===== src/rtl/mcyc_memif.sv =====
// mcyc_memif: multicycle memory-access sequencer.
// Owns PC, IR, MDR and MAR and runs fetch/load/store transactions against a
// variable-latency memory using a ready handshake. A wait-state timeout raises
// a sticky fault.
// Optional build macro: MEMIF_ALIGN_CHECK_EN enables the address alignment
// check at request accept (misaligned requests fault instead of issuing).
module mcyc_memif #(
  parameter int                DATA_W   = 32,
  parameter int                ADDR_W   = 32,
  parameter logic [ADDR_W-1:0] RESET_PC = '0,
  parameter int                PC_STEP  = 4,
  parameter int                MAX_WAIT = 15
) (
  input  logic              iClk,
  input  logic              nRst,
  input  logic              iReqFetch,
  input  logic              iReqLoad,
  input  logic              iReqStore,
  input  logic [ADDR_W-1:0] iDataAddr,
  input  logic [DATA_W-1:0] iStoreData,
  input  logic              iPcLoad,
  input  logic [ADDR_W-1:0] iPcValue,
  output logic [ADDR_W-1:0] oPC,
  output logic [DATA_W-1:0] oIR,
  output logic [DATA_W-1:0] oMDR,
  output logic              oBusy,
  output logic              oDone,
  output logic              oFault,
  output logic [ADDR_W-1:0] oMemAddr,
  output logic [DATA_W-1:0] oMemData,
  output logic              oMemRead,
  output logic              oMemWrite,
  input  logic [DATA_W-1:0] iMemData,
  input  logic              iMemReady
);

  typedef enum logic {
    ST_IDLE,
    ST_ACCESS
  } state_t;

  typedef enum logic [1:0] {
    OP_FETCH,
    OP_LOAD,
    OP_STORE
  } op_t;

  state_t            state_q, state_d;
  op_t               op_q, op_d;
  logic [ADDR_W-1:0] pc_q, pc_d;
  logic [DATA_W-1:0] ir_q, ir_d;
  logic [DATA_W-1:0] mdr_q, mdr_d;
  logic [ADDR_W-1:0] mar_q, mar_d;
  logic [DATA_W-1:0] sdata_q, sdata_d;
  logic [7:0]        wait_q, wait_d;
  logic              done_q, done_d;
  logic              fault_q, fault_d;

  logic              req_any;
  op_t               op_sel;
  logic [ADDR_W-1:0] acc_addr;
  logic              misaligned;

  // Request decode: fixed priority fetch > load > store.
  always_comb begin
    req_any  = iReqFetch | iReqLoad | iReqStore;
    op_sel   = iReqFetch ? OP_FETCH : (iReqLoad ? OP_LOAD : OP_STORE);
    acc_addr = iReqFetch ? pc_q : iDataAddr;
  end

`ifdef MEMIF_ALIGN_CHECK_EN
  localparam int                ALIGN_BITS = $clog2(DATA_W / 8);
  localparam logic [ADDR_W-1:0] ALIGN_MASK = ADDR_W'((1 << ALIGN_BITS) - 1);

  // Alignment check on the address the accepted request would use.
  always_comb begin
    misaligned = |(acc_addr & ALIGN_MASK);
  end
`else
  // No alignment check: every address goes to memory unchanged.
  always_comb begin
    misaligned = 1'b0;
  end
`endif

  // State register.
  always_ff @(posedge iClk or negedge nRst) begin
    if (!nRst) begin
      state_q <= ST_IDLE;
    end else begin
      state_q <= state_d;
    end
  end

  // Datapath registers owned by the sequencer.
  always_ff @(posedge iClk or negedge nRst) begin
    if (!nRst) begin
      op_q    <= OP_FETCH;
      pc_q    <= RESET_PC;
      ir_q    <= '0;
      mdr_q   <= '0;
      mar_q   <= '0;
      sdata_q <= '0;
      wait_q  <= '0;
      done_q  <= 1'b0;
      fault_q <= 1'b0;
    end else begin
      op_q    <= op_d;
      pc_q    <= pc_d;
      ir_q    <= ir_d;
      mdr_q   <= mdr_d;
      mar_q   <= mar_d;
      sdata_q <= sdata_d;
      wait_q  <= wait_d;
      done_q  <= done_d;
      fault_q <= fault_d;
    end
  end

  // Next-state and register-update logic.
  always_comb begin
    state_d = state_q;
    op_d    = op_q;
    pc_d    = pc_q;
    ir_d    = ir_q;
    mdr_d   = mdr_q;
    mar_d   = mar_q;
    sdata_d = sdata_q;
    wait_d  = wait_q;
    done_d  = 1'b0;
    fault_d = fault_q;
    unique case (state_q)
      ST_IDLE: begin
        if (iPcLoad) begin
          pc_d = iPcValue;
        end else if (req_any) begin
          if (misaligned) begin
            fault_d = 1'b1;
          end else begin
            op_d    = op_sel;
            mar_d   = acc_addr;
            sdata_d = iStoreData;
            fault_d = 1'b0;
            wait_d  = '0;
            state_d = ST_ACCESS;
          end
        end
      end
      ST_ACCESS: begin
        // Ready takes precedence over the timeout on the same edge.
        if (iMemReady) begin
          done_d  = 1'b1;
          state_d = ST_IDLE;
          unique case (op_q)
            OP_FETCH: begin
              ir_d = iMemData;
              pc_d = pc_q + ADDR_W'(PC_STEP);
            end
            OP_LOAD:  mdr_d = iMemData;
            default:  ;
          endcase
        end else if (wait_q == 8'(MAX_WAIT)) begin
          fault_d = 1'b1;
          state_d = ST_IDLE;
        end else begin
          wait_d = wait_q + 8'd1;
        end
      end
      default: state_d = ST_IDLE;
    endcase
  end

  // Outputs: strobes decoded from state so reset drops them at once.
  always_comb begin
    oBusy     = (state_q == ST_ACCESS);
    oMemRead  = oBusy && (op_q != OP_STORE);
    oMemWrite = oBusy && (op_q == OP_STORE);
    oMemData  = oMemWrite ? sdata_q : '0;
    oMemAddr  = mar_q;
    oPC       = pc_q;
    oIR       = ir_q;
    oMDR      = mdr_q;
    oDone     = done_q;
    oFault    = fault_q;
  end

endmodule

===== config.mk =====
export PLATFORM = asap7
export DESIGN_NAME = mcyc_memif
export DESIGN_NICKNAME = d
export VERILOG_FILES = /design/src/rtl/mcyc_memif.sv
export SDC_FILE = /design/constraint.sdc
export NUM_CORES = 1
export LEC_CHECK = 0
export BUFFER_PORTS_ARGS = -buffer_cell BUFx2_ASAP7_75t_R
export CORE_MARGIN = 1
export CORE_UTILIZATION = 30
export CORNER = BC
export DETAILED_ROUTE_END_ITERATION = 16
export SYNTH_ARGS = -nofsm -noshare
export SYNTH_HDL_FRONTEND = slang
export SYNTH_SLANG_ARGS = --single-unit

===== constraint.sdc =====
# times in ps, capacitances in fF
create_clock -name iClk -period 250 [get_ports iClk]
set_input_delay 50 -clock iClk [delete_from_list [all_inputs] [get_ports iClk]]
set_output_delay 50 -clock iClk [all_outputs]
set_load 5 [all_outputs]

==> flow_metrics.env, run 1 <==
export IMPL_outcome="complete, but fails checks"
export IMPL_violations="negative setup slack"
export IMPL_cts_sinks=173
export IMPL_internal_power_mw=3.12
export IMPL_synthTopCellsByArea="DFFASRHQNx1 (50%), NOR2x1 (11%), AO21x1 (9.4%)"
export IMPL_synth_warning_count=1
export IMPL_via_per_inst=6.33
export IMPL_arrival_ps=211
export IMPL_syn_mean_instance_area_um2=0.140
export IMPL_wl_m3_um=1730
export IMPL_finClkSkew_ps=5.55
export IMPL_max_stage_delay_ps=46
export IMPL_synth_top_area_cell="DFFASRHQNx1"
export IMPL_grt_max_degree=67
export IMPL_relSlewSlack_pct=29.9
export IMPL_p_seq_share_pct=34.7
export IMPL_period_minus_slack_ps=261
export IMPL_fillers=2145
export IMPL_syn_inst=937
export IMPL_finalHoldViolCount=0
export IMPL_fin_nets=1673
export IMPL_wl_m2_um=1390
export IMPL_drc=0
export IMPL_die_x_um=22.9
export IMPL_cp_end_kind="output port"
export IMPL_netlist_area_leader_share_pct=50.1
export IMPL_crit_chain="INVx2, OR3x2, BUFx6f, NOR2x1, BUFx3"
export IMPL_start_kind="flip-flop"
export IMPL_insertion_delay_ps=68
export IMPL_power_frac_comb_pct=47.7
export IMPL_layout_drive_gt1_share_pct=41.3
export IMPL_path_clk_slew_ps=14
export IMPL_power_per_cell_area_nw_per_um2=29200
export IMPL_synth_common_cells="DFFASRHQNx1 (173), NOR2x1 (171), INVx1 (143), AO21x1 (141), OA21x2 (60)"
export IMPL_first_global_vias=10000
export IMPL_core_area_um2=433
export IMPL_gp_congestion=0.542
export IMPL_drv_cap=0
export IMPL_clk_path_buf_depth=2
export IMPL_hold_class="input pin to flip-flop"
export IMPL_initial_core_util_pct=30.2
export IMPL_cp_required_ps=200
export IMPL_io_pins=300
export IMPL_htreeDepth=4
export IMPL_hpwl_um=2680
export IMPL_wl_per_cell_um=2.12
export IMPL_vias=10800
export IMPL_setup_violations=33
export IMPL_cts_tree="done"
export IMPL_period_share_pct=104
export IMPL_drtIter0Drc=236
export IMPL_netlist_area_um2=131
export IMPL_postRouteAntennaNets=0
export IMPL_tightest_slew_ps=224
export IMPL_cts_buffers=17
export IMPL_chipHeight_um=22.9
export IMPL_yosysSeqAreaShare_pct=50.1
export IMPL_cp_slowest_cell="DFFASRHQNx1"
export IMPL_synth_async_reset_ratio_pct=100
export IMPL_area_growth_pct=39.7
export IMPL_diodes=0
export IMPL_synth_flop_cell="DFFASRHQNx1"
export IMPL_p_clk_share_pct=17.5
export IMPL_switching_share_pct=41.7
export IMPL_die_area_um2=524
export IMPL_wl_um=3620
export IMPL_switchingPower_mw=2.22
export IMPL_max_clock_freq_ghz=3.83
export IMPL_fin_ws_ps=-11.1
export IMPL_wl_m4_um=370
export IMPL_vdd_drop_max_v=0.0124
export IMPL_rows=77
export IMPL_ys_seq_elements=173
export IMPL_grtUsageTotal_pct=8.38
export IMPL_drv_slew=0
export IMPL_firstDrtPassIters=4
export IMPL_crit_type="flip-flop to output port"
export IMPL_critical_path_max_fanout=6
export IMPL_holdWs_ps=6.23
export IMPL_overflow=0
export IMPL_rsz0062_at_grt="true"
export IMPL_port_buffer_count=299
export IMPL_ys_types=31
export IMPL_clock_root_buffer="BUFx4"
export IMPL_finalPower_mw=5.34
export IMPL_grt_pass1_wl_um=5510
export IMPL_power_leakage_nw=87.4
export IMPL_synth_most_common_cell="DFFASRHQNx1"
[layout by cell type, fill, tap and decap left out, drive strengths merged, types with 9 or more instances in the layout]
cell type,instances
BUF,491
DFFASRHQN,173
TIEHI,173
NOR2,171
INV,150
AO21,141
OA21,60
NAND2,49
OR4,24
OA222,21
OR3,16
OR2,13
OR5,12
AND3,9
[power groups by stage]
stage               clock (mW)  sequential, mW  combinational [mW]
floorplan                    0            1.85                1.76
global placement             0            1.88                2.46
detailed placement           0            1.88                2.47
CTS                      0.958            1.85                2.54
global route             0.992            1.88                2.65
finish                   0.937            1.85                2.55
[per-stage QoR]
step | util (%) | std cells | setup slack (ps) | cell area (µm²) | TNS, ps
global placement | 38.1 | 1552 | 24.7 | 165 | 0
finish | 42.2 | 1705 | -11.1 | 183 | -318
global route | 42.2 | 1705 | -26.9 | 183 | -832
floorplan | - | 1109 | 30.0 | 138 | 0
CTS | 41.6 | 1683 | -18.5 | 180 | -570
detailed placement | 38.1 | 1552 | 20.9 | 165 | 0
[sequential cells by signal, summed over array words and instances, names as in the netlist]
register	flops
wait_q	8
op_q	2
oPC	32
oFault	1
sdata_q	32
oDone	1
oIR	32
oMDR	32
oMemAddr	32
oBusy	1
[layout make-up]
| type | instances | area (µm²) | area share (%) |
|---|---|---|---|
| inverter | 143 | 6.28 | 3.44 |
| tap | 154 | 4.49 | 2.46 |
| multi-input combinational | 558 | 55.0 | 30.1 |
| timing repair buffer | 472 | 37.5 | 20.5 |
| clock inverter | 13 | 2.62 | 1.43 |
| clock buffer | 19 | 3.78 | 2.06 |
| sequential | 173 | 65.6 | 35.9 |
| tie | 173 | 7.57 | 4.14 |
[worst max-delay path: cells and delay by family, from the launching register on]
family        cells  cell delay [ps]
buf+inv           3               49
flops             1               46
simple gates      2               44
[cell families (layout without fill, tap and decap cells)]
| group | after synthesis | count (layout) | share of synthesized area (%) |
|---|---|---|---|
| AOI/OAI and AO/OA | 248 | 248 | 19.5 |
| and+or+nand+nor | 308 | 308 | 21.6 |
| DFF | 173 | 173 | 50.1 |
| xor gates and xnor gates | 2 | 2 | 0.245 |
| other | 1 | 173 | 0.0334 |
| buffers and inverters | 205 | 647 | 8.49 |
[routing by layer]
metal,up-vias,GRT usage (%),share of wire [%]
M7,-,0,0
M6,0,0,0
M5,0,2.58,3.8
M4,175,3.95,10
M3,689,16.1,48
M2,5838,18.6,38
M1,4094,-,-
[path summary, 6_finish.rpt]
check                          endpoint  slack [ps]          from  depth (start not counted)
max                        oMemData[21]         -11       op_q[0]                          5
min                            oMDR[22]           6  iMemData[22]                          3
max reg2reg                     oPC[19]          16        oPC[6]                          6
min reg2reg                      oFault          41        oFault                          1
max in group asynchronous   sdata_q[20]         150          nRst                          4
min in group asynchronous  oMemAddr[15]          12          nRst                          3
[repair_timing]
item / in CTS / in global routing
gates resized for setup: 53 / 30
setup endpoints to repair: 35 / 35
cloned: 3 / 0
setup buffers: 4 / 0
hold endpoints to repair: 148 / 27
hold buffers: 92 / 22
pin swaps: 1 / 0
No activity file was read; power rests on OpenSTA's default activity.
==> inputs of run 2 (changes only) <==
clock period = 230 ps   (was 250 ps; I/O delays follow)
==> run 2 against run 1 <==
Against the previous run:
- the flow still finishes with violations (negative setup slack)
- wire length up 3.4%
- sequential power up 8%
- register-to-register slack worse by 15 ps
- non-clock buffer count up 99
- worst setup slack worse by 25 ps
- combinational power up 15%
- core utilization up 2.4 points
- final cell count up 5.9%
- sequential cell count unchanged
- via count up 5.6%
- sequential share of layout area down 1.9 points
- power up 12%
- critical endpoint is now oMemData[7]
- largest cell class unchanged
==> flow_metrics.env, run 2 (same netlist as run 1, synthesis figures left out) <==
export IMPL_port_buffer_count=299
export IMPL_hold_class="input pin to flip-flop"
export IMPL_max_clock_freq_ghz=3.75
export IMPL_area_growth_pct=47.5
export IMPL_cts_tree="done"
export IMPL_die_area_um2=524
export IMPL_period_share_pct=116
export IMPL_crit_type="flip-flop to output port"
export IMPL_path_clk_slew_ps=16
export IMPL_overflow=0
export IMPL_min_delay_start="iPcLoad"
export IMPL_chipHeight_um=22.9
export IMPL_grt_pass1_wl_um=5620
export IMPL_firstDrtPassIters=4
export IMPL_arrival_ps=220
export IMPL_violations="negative setup slack"
export IMPL_power_leakage_nw=96.7
export IMPL_wl_per_cell_um=2.08
export IMPL_tightest_slew_ps=122
export IMPL_ff2ff_path_depth=7
export IMPL_tns_ps=-1105
export IMPL_htreeDepth=4
export IMPL_first_global_vias=10500
export IMPL_grt_max_degree=53
export IMPL_min_to="oPC[3]"
export IMPL_wl_um=3750
export IMPL_layout_drive_gt1_share_pct=45.5
export IMPL_finClkSkew_ps=8.08
export IMPL_hpwl_um=2690
export IMPL_r2r_start="oBusy"
export IMPL_rrSetupSlack_ps=0.8
export IMPL_outcome="complete, but fails checks"
export IMPL_mostFrequentLayoutCells="BUFx2 (443), DFFASRHQNx1 (173), TIEHIx1 (173)"
export IMPL_relSlewSlack_pct=61.8
export IMPL_postPlaceCellArea_um2=167
export IMPL_drv_cap=0
export IMPL_drc=0
export IMPL_grtUsageTotal_pct=8.51
export IMPL_start_kind="flip-flop"
export IMPL_drv_slew=0
export IMPL_initial_core_util_pct=30.2
export IMPL_critical_path_max_fanout=4
export IMPL_fin_nets=1773
export IMPL_cts_sinks=173
export IMPL_io_pins=300
export IMPL_drtIter0Drc=237
export IMPL_postRouteAntennaNets=0
export IMPL_cp_end_kind="output port"
export IMPL_stdcell_count=1805
export IMPL_cts_buffers=17
export IMPL_period_minus_slack_ps=266
export IMPL_diodes=0
export IMPL_die_x_um=22.9
export IMPL_insertion_delay_ps=70
export IMPL_via_per_inst=6.31
export IMPL_rsz0062_at_grt="true"
export IMPL_finalInstanceArea_um2=193
export IMPL_rows=77
export IMPL_vdd_drop_max_v=0.0120
export IMPL_postLayoutCoreUtil_pct=44.6
export IMPL_final_common_cell="BUFx2"
export IMPL_reg2reg_to="sdata_q[23]"
export IMPL_cp_required_ps=184
export IMPL_fin_ws_ps=-36.4
export IMPL_clock_root_buffer="BUFx4"
export IMPL_vias=11400
export IMPL_dp_cells=1566
export IMPL_hold_depth=3
export IMPL_power_per_cell_area_nw_per_um2=30900
export IMPL_clk_path_buf_depth=2
export IMPL_setup_violations=33
export IMPL_finalHoldViolCount=0
export IMPL_core_area_um2=433
export IMPL_gp_congestion=0.548
run 2: changes by cell type in the layout (fill, tap and decap cells not counted), moves of 3 or more:
cell | previous run | this run
BUFx2 | 379 | 443
BUFx6f | 27 | 43
BUFx3 | 64 | 76
NOR2x1 | 159 | 152
NOR2x2 | 12 | 19
BUFx4f | 0 | 3
run 2: final cells by class:
type                    count  area, µm²
clock inverters            12       2.38
flip-flops and latches    173       65.6
multi-input cells         559       55.7
tie cells                 173       7.57
clock buffers              20       4.01
well taps                 154       4.49
repair buffers            571       47.0
inverters                 143       6.40
fillers                  2148        240
run 2: per-stage QoR:
stage | hold WS (ps) | setup slack, ps | power (mW)
after floorplan | 29.1 | 11.2 | 3.93
after global placement | 39.9 | 9.23 | 4.75
after detailed placement | 40.1 | 6.81 | 4.77
after CTS | 0.0687 | -37.8 | 5.95
after global routing | 0.0309 | -49.4 | 6.17
final | 3.98 | -36.4 | 5.97
run 2: per-layer routing:
metal / share of wire (%) / GRT usage [%] / routed length, µm / vias to the layer above
M7: 0 / 0 / 0 / -
M6: 0 / 0 / 0 / 0
M3: 48 / 16.3 / 1790 / 737
M1: - / - / - / 4296
M2: 38 / 19.1 / 1420 / 6173
M5: 4.1 / 2.87 / 153 / 0
M4: 10 / 3.71 / 382 / 191
run 2: worst max path at each step:
| stage | cells after the start | endpoint | startpoint |
|---|---|---|---|
| 3_5_place_dp | 5 | oPC[18] | oPC[11] |
| 5_1_grt | 6 | oMemData[11] | op_q[0] |
| 2_1_floorplan | 7 | oPC[29] | oPC[5] |
| 4_1_cts | 6 | oMemData[11] | op_q[0] |
| 3_3_place_gp | 5 | oPC[18] | oPC[11] |
| 6_report | 6 | oMemData[7] | op_q[0] |
run 2: critical path, cell delays in order (launching register included):
cell and delay [ps]:
DFFASRHQNx1 46, INVx2 8, OR3x2 30, BUFx6f 19, BUFx4f 16, NOR2x1 8
BUFx3 17
run 2: report_power, final:
group	internal, mW	switching (mW)	leakage, nW
Sequential	1.67	0.320	20.1
Clock	0.540	0.507	4.93
Combinational	1.31	1.63	71.6
Total	3.52	2.46	96.7
run 2: what timing repair did:
item | in CTS | in global routing
endpoints found under the hold margin | 144 | 52
endpoints found under the setup margin | 35 | 53
hold buffers | 142 | 35
setup buffers | 12 | 14
pin swaps | 2 | 4
resized for setup | 95 | 32
cloned | 3 | 2
==> inputs of run 3 (changes only) <==
BUFFER_PORTS_ARGS = -buffer_cell BUFx3_ASAP7_75t_R   (was -buffer_cell BUFx2_ASAP7_75t_R)
RECOVER_POWER = 50   (was unset)
==> run 3 against run 2 <==
Against the previous run:
- the flow still finishes with violations (negative setup slack)
- non-clock buffer count shrank 2
- final cell count shrank 0.17%
- worst hold slack gained 1.4 ps
- critical path depth is the same
- clock power shrank 6%
- worst setup slack gained 3.0 ps
- die area is the same
- largest cell class unchanged
- highest routed layer unchanged
==> flow_metrics.env, run 3 (same netlist as run 1, synthesis figures left out) <==
export IMPL_layout_drive_gt1_share_pct=44.2
export IMPL_overflow=0
export IMPL_stdcell_count=1802
export IMPL_core_area_um2=433
export IMPL_rsz0062_at_grt="true"
export IMPL_rrSetupSlack_ps=-2
export IMPL_p_clk_share_pct=16.4
export IMPL_tns_ps=-1096
export IMPL_cts_tree="done"
export IMPL_power_per_cell_area_nw_per_um2=31200
export IMPL_hpwl_um=2700
export IMPL_r2r_start="oBusy"
export IMPL_drc=0
export IMPL_clock_root_buffer="BUFx4"
export IMPL_cts_buffers=17
export IMPL_crit_type="flip-flop to output port"
export IMPL_chipHeight_um=22.9
export IMPL_tightest_slew_ps=166
export IMPL_relSlewSlack_pct=48.1
export IMPL_min_to="oMemAddr[19]"
export IMPL_period_share_pct=115
export IMPL_area_growth_pct=47.0
export IMPL_mostFrequentLayoutCells="BUFx3 (337), BUFx2 (212), DFFASRHQNx1 (173), TIEHIx1 (173), NOR2x1 (164)"
export IMPL_postLayoutCoreUtil_pct=44.4
export IMPL_die_x_um=22.9
export IMPL_violations="negative setup slack"
export IMPL_place_ws_ps=10.7
export IMPL_wl_per_cell_um=2.07
export IMPL_dp_cells=1565
export IMPL_max_clock_freq_ghz=3.80
export IMPL_drtIter0Drc=261
export IMPL_postRouteAntennaNets=0
export IMPL_firstDrtPassIters=4
export IMPL_multiInputGateArea_um2=54.8
export IMPL_fin_nets=1771
export IMPL_via_per_inst=6.29
export IMPL_arrival_ps=217
export IMPL_switchingPower_mw=2.43
export IMPL_fillers=2159
export IMPL_hold_class="input pin to flip-flop"
export IMPL_fin_ws_ps=-33.4
export IMPL_finalInstanceArea_um2=192
export IMPL_p_seq_share_pct=32.9
export IMPL_hold_depth=5
export IMPL_critical_path_max_fanout=5
export IMPL_wl_um=3740
export IMPL_first_global_vias=10500
export IMPL_vdd_drop_max_v=0.0148
export IMPL_insertion_delay_ps=69
export IMPL_clk_path_buf_depth=2
export IMPL_drv_cap=0
export IMPL_gp_congestion=0.540
export IMPL_min_delay_start="iDataAddr[19]"
export IMPL_holdWs_ps=5.42
export IMPL_ff2ff_path_depth=7
export IMPL_power_leakage_nw=96.7
export IMPL_grt_max_degree=67
export IMPL_switching_share_pct=40.4
export IMPL_cp_required_ps=184
export IMPL_cp_end_kind="output port"
export IMPL_cts_sinks=173
export IMPL_diodes=0
export IMPL_setup_violations=41
export IMPL_vias=11300
export IMPL_rows=77
export IMPL_finalHoldViolCount=0
export IMPL_path_clk_slew_ps=14
export IMPL_die_area_um2=524
export IMPL_grt_pass1_wl_um=5700
export IMPL_drv_slew=0
export IMPL_io_pins=300
export IMPL_power_frac_comb_pct=50.7
export IMPL_reg2reg_to="oMDR[9]"
export IMPL_final_common_cell="BUFx3"
export IMPL_finClkSkew_ps=4.67
export IMPL_finalPower_mw=6.01
export IMPL_initial_core_util_pct=30.2
export IMPL_internal_power_mw=3.58
export IMPL_outcome="complete, but fails checks"
export IMPL_seqCellArea_um2=65.6
export IMPL_period_minus_slack_ps=263
export IMPL_port_buffer_count=299
export IMPL_grtUsageTotal_pct=8.61
export IMPL_htreeDepth=4
export IMPL_postPlaceCellArea_um2=171
export IMPL_start_kind="flip-flop"
[run 3: cell types whose count changed in the layout (fill, tap and decap cells not counted), moves of 3 or more]
| cell | change |
|---|---|
| BUFx3 | +261 |
| BUFx2 | -231 |
| BUFx6f | -26 |
| NOR2x1 | +12 |
| NOR2x2 | -12 |
| AND3x1 | +3 |
| AND3x2 | -3 |
| INVx1 | +3 |
[run 3: power by group through the flow]
stage	sequential, mW	clock (mW)	combinational [mW]
finish	1.98	0.983	3.05
detailed placement	2.00	0	2.95
CTS	1.98	1.00	3.04
global placement	2.00	0	2.94
global route	2.00	1.04	3.17
floorplan	2.01	0	1.92
[run 3: layer usage]
metal	vias to the layer above	GRT usage, %	wire length (µm)
M6	0	0	0
M7	-	0	0
M1	4292	-	-
M4	183	3.67	359
M3	716	16.4	1770
M2	6142	19.5	1470
M5	0	2.79	145
[run 3: worst max-delay path, stage by stage (launching register included)]
cell and delay [ps]:
DFFASRHQNx1 43, BUFx3 17, OR3x2 27, BUFx6f 17
BUFx6f 17, NOR2x1 8, BUFx3 17
[run 3: what timing repair did]
action,4_1_cts,5_1_grt
setup endpoints to repair,35,37
cloned,2,2
hold endpoints to repair,158,45
hold buffers,160,37
pin swaps,0,1
setup buffers,4,2
gates resized for setup,17,18
[run 3: worst max-delay path by stage]
stage	from	slack, ps	end
floorplan	oPC[5]	11	oPC[29]
global placement	oPC[6]	12	oPC[28]
detailed placement	oPC[4]	11	oPC[28]
CTS	oBusy	-41	oMemData[30]
global route	oBusy	-47	oMemData[22]
finish	oBusy	-33	oMemData[2]
[run 3: final cells by class]
| type | instances | share of cell area (%) |
|---|---|---|
| sequential | 173 | 34.1 |
| timing repair buffer | 569 | 24.9 |
| multi-input combinational | 559 | 28.5 |
| clock inverter | 12 | 1.07 |
| clock buffer | 19 | 1.93 |
| tie | 173 | 3.93 |
| tap | 154 | 2.33 |
| inverter | 143 | 3.26 |
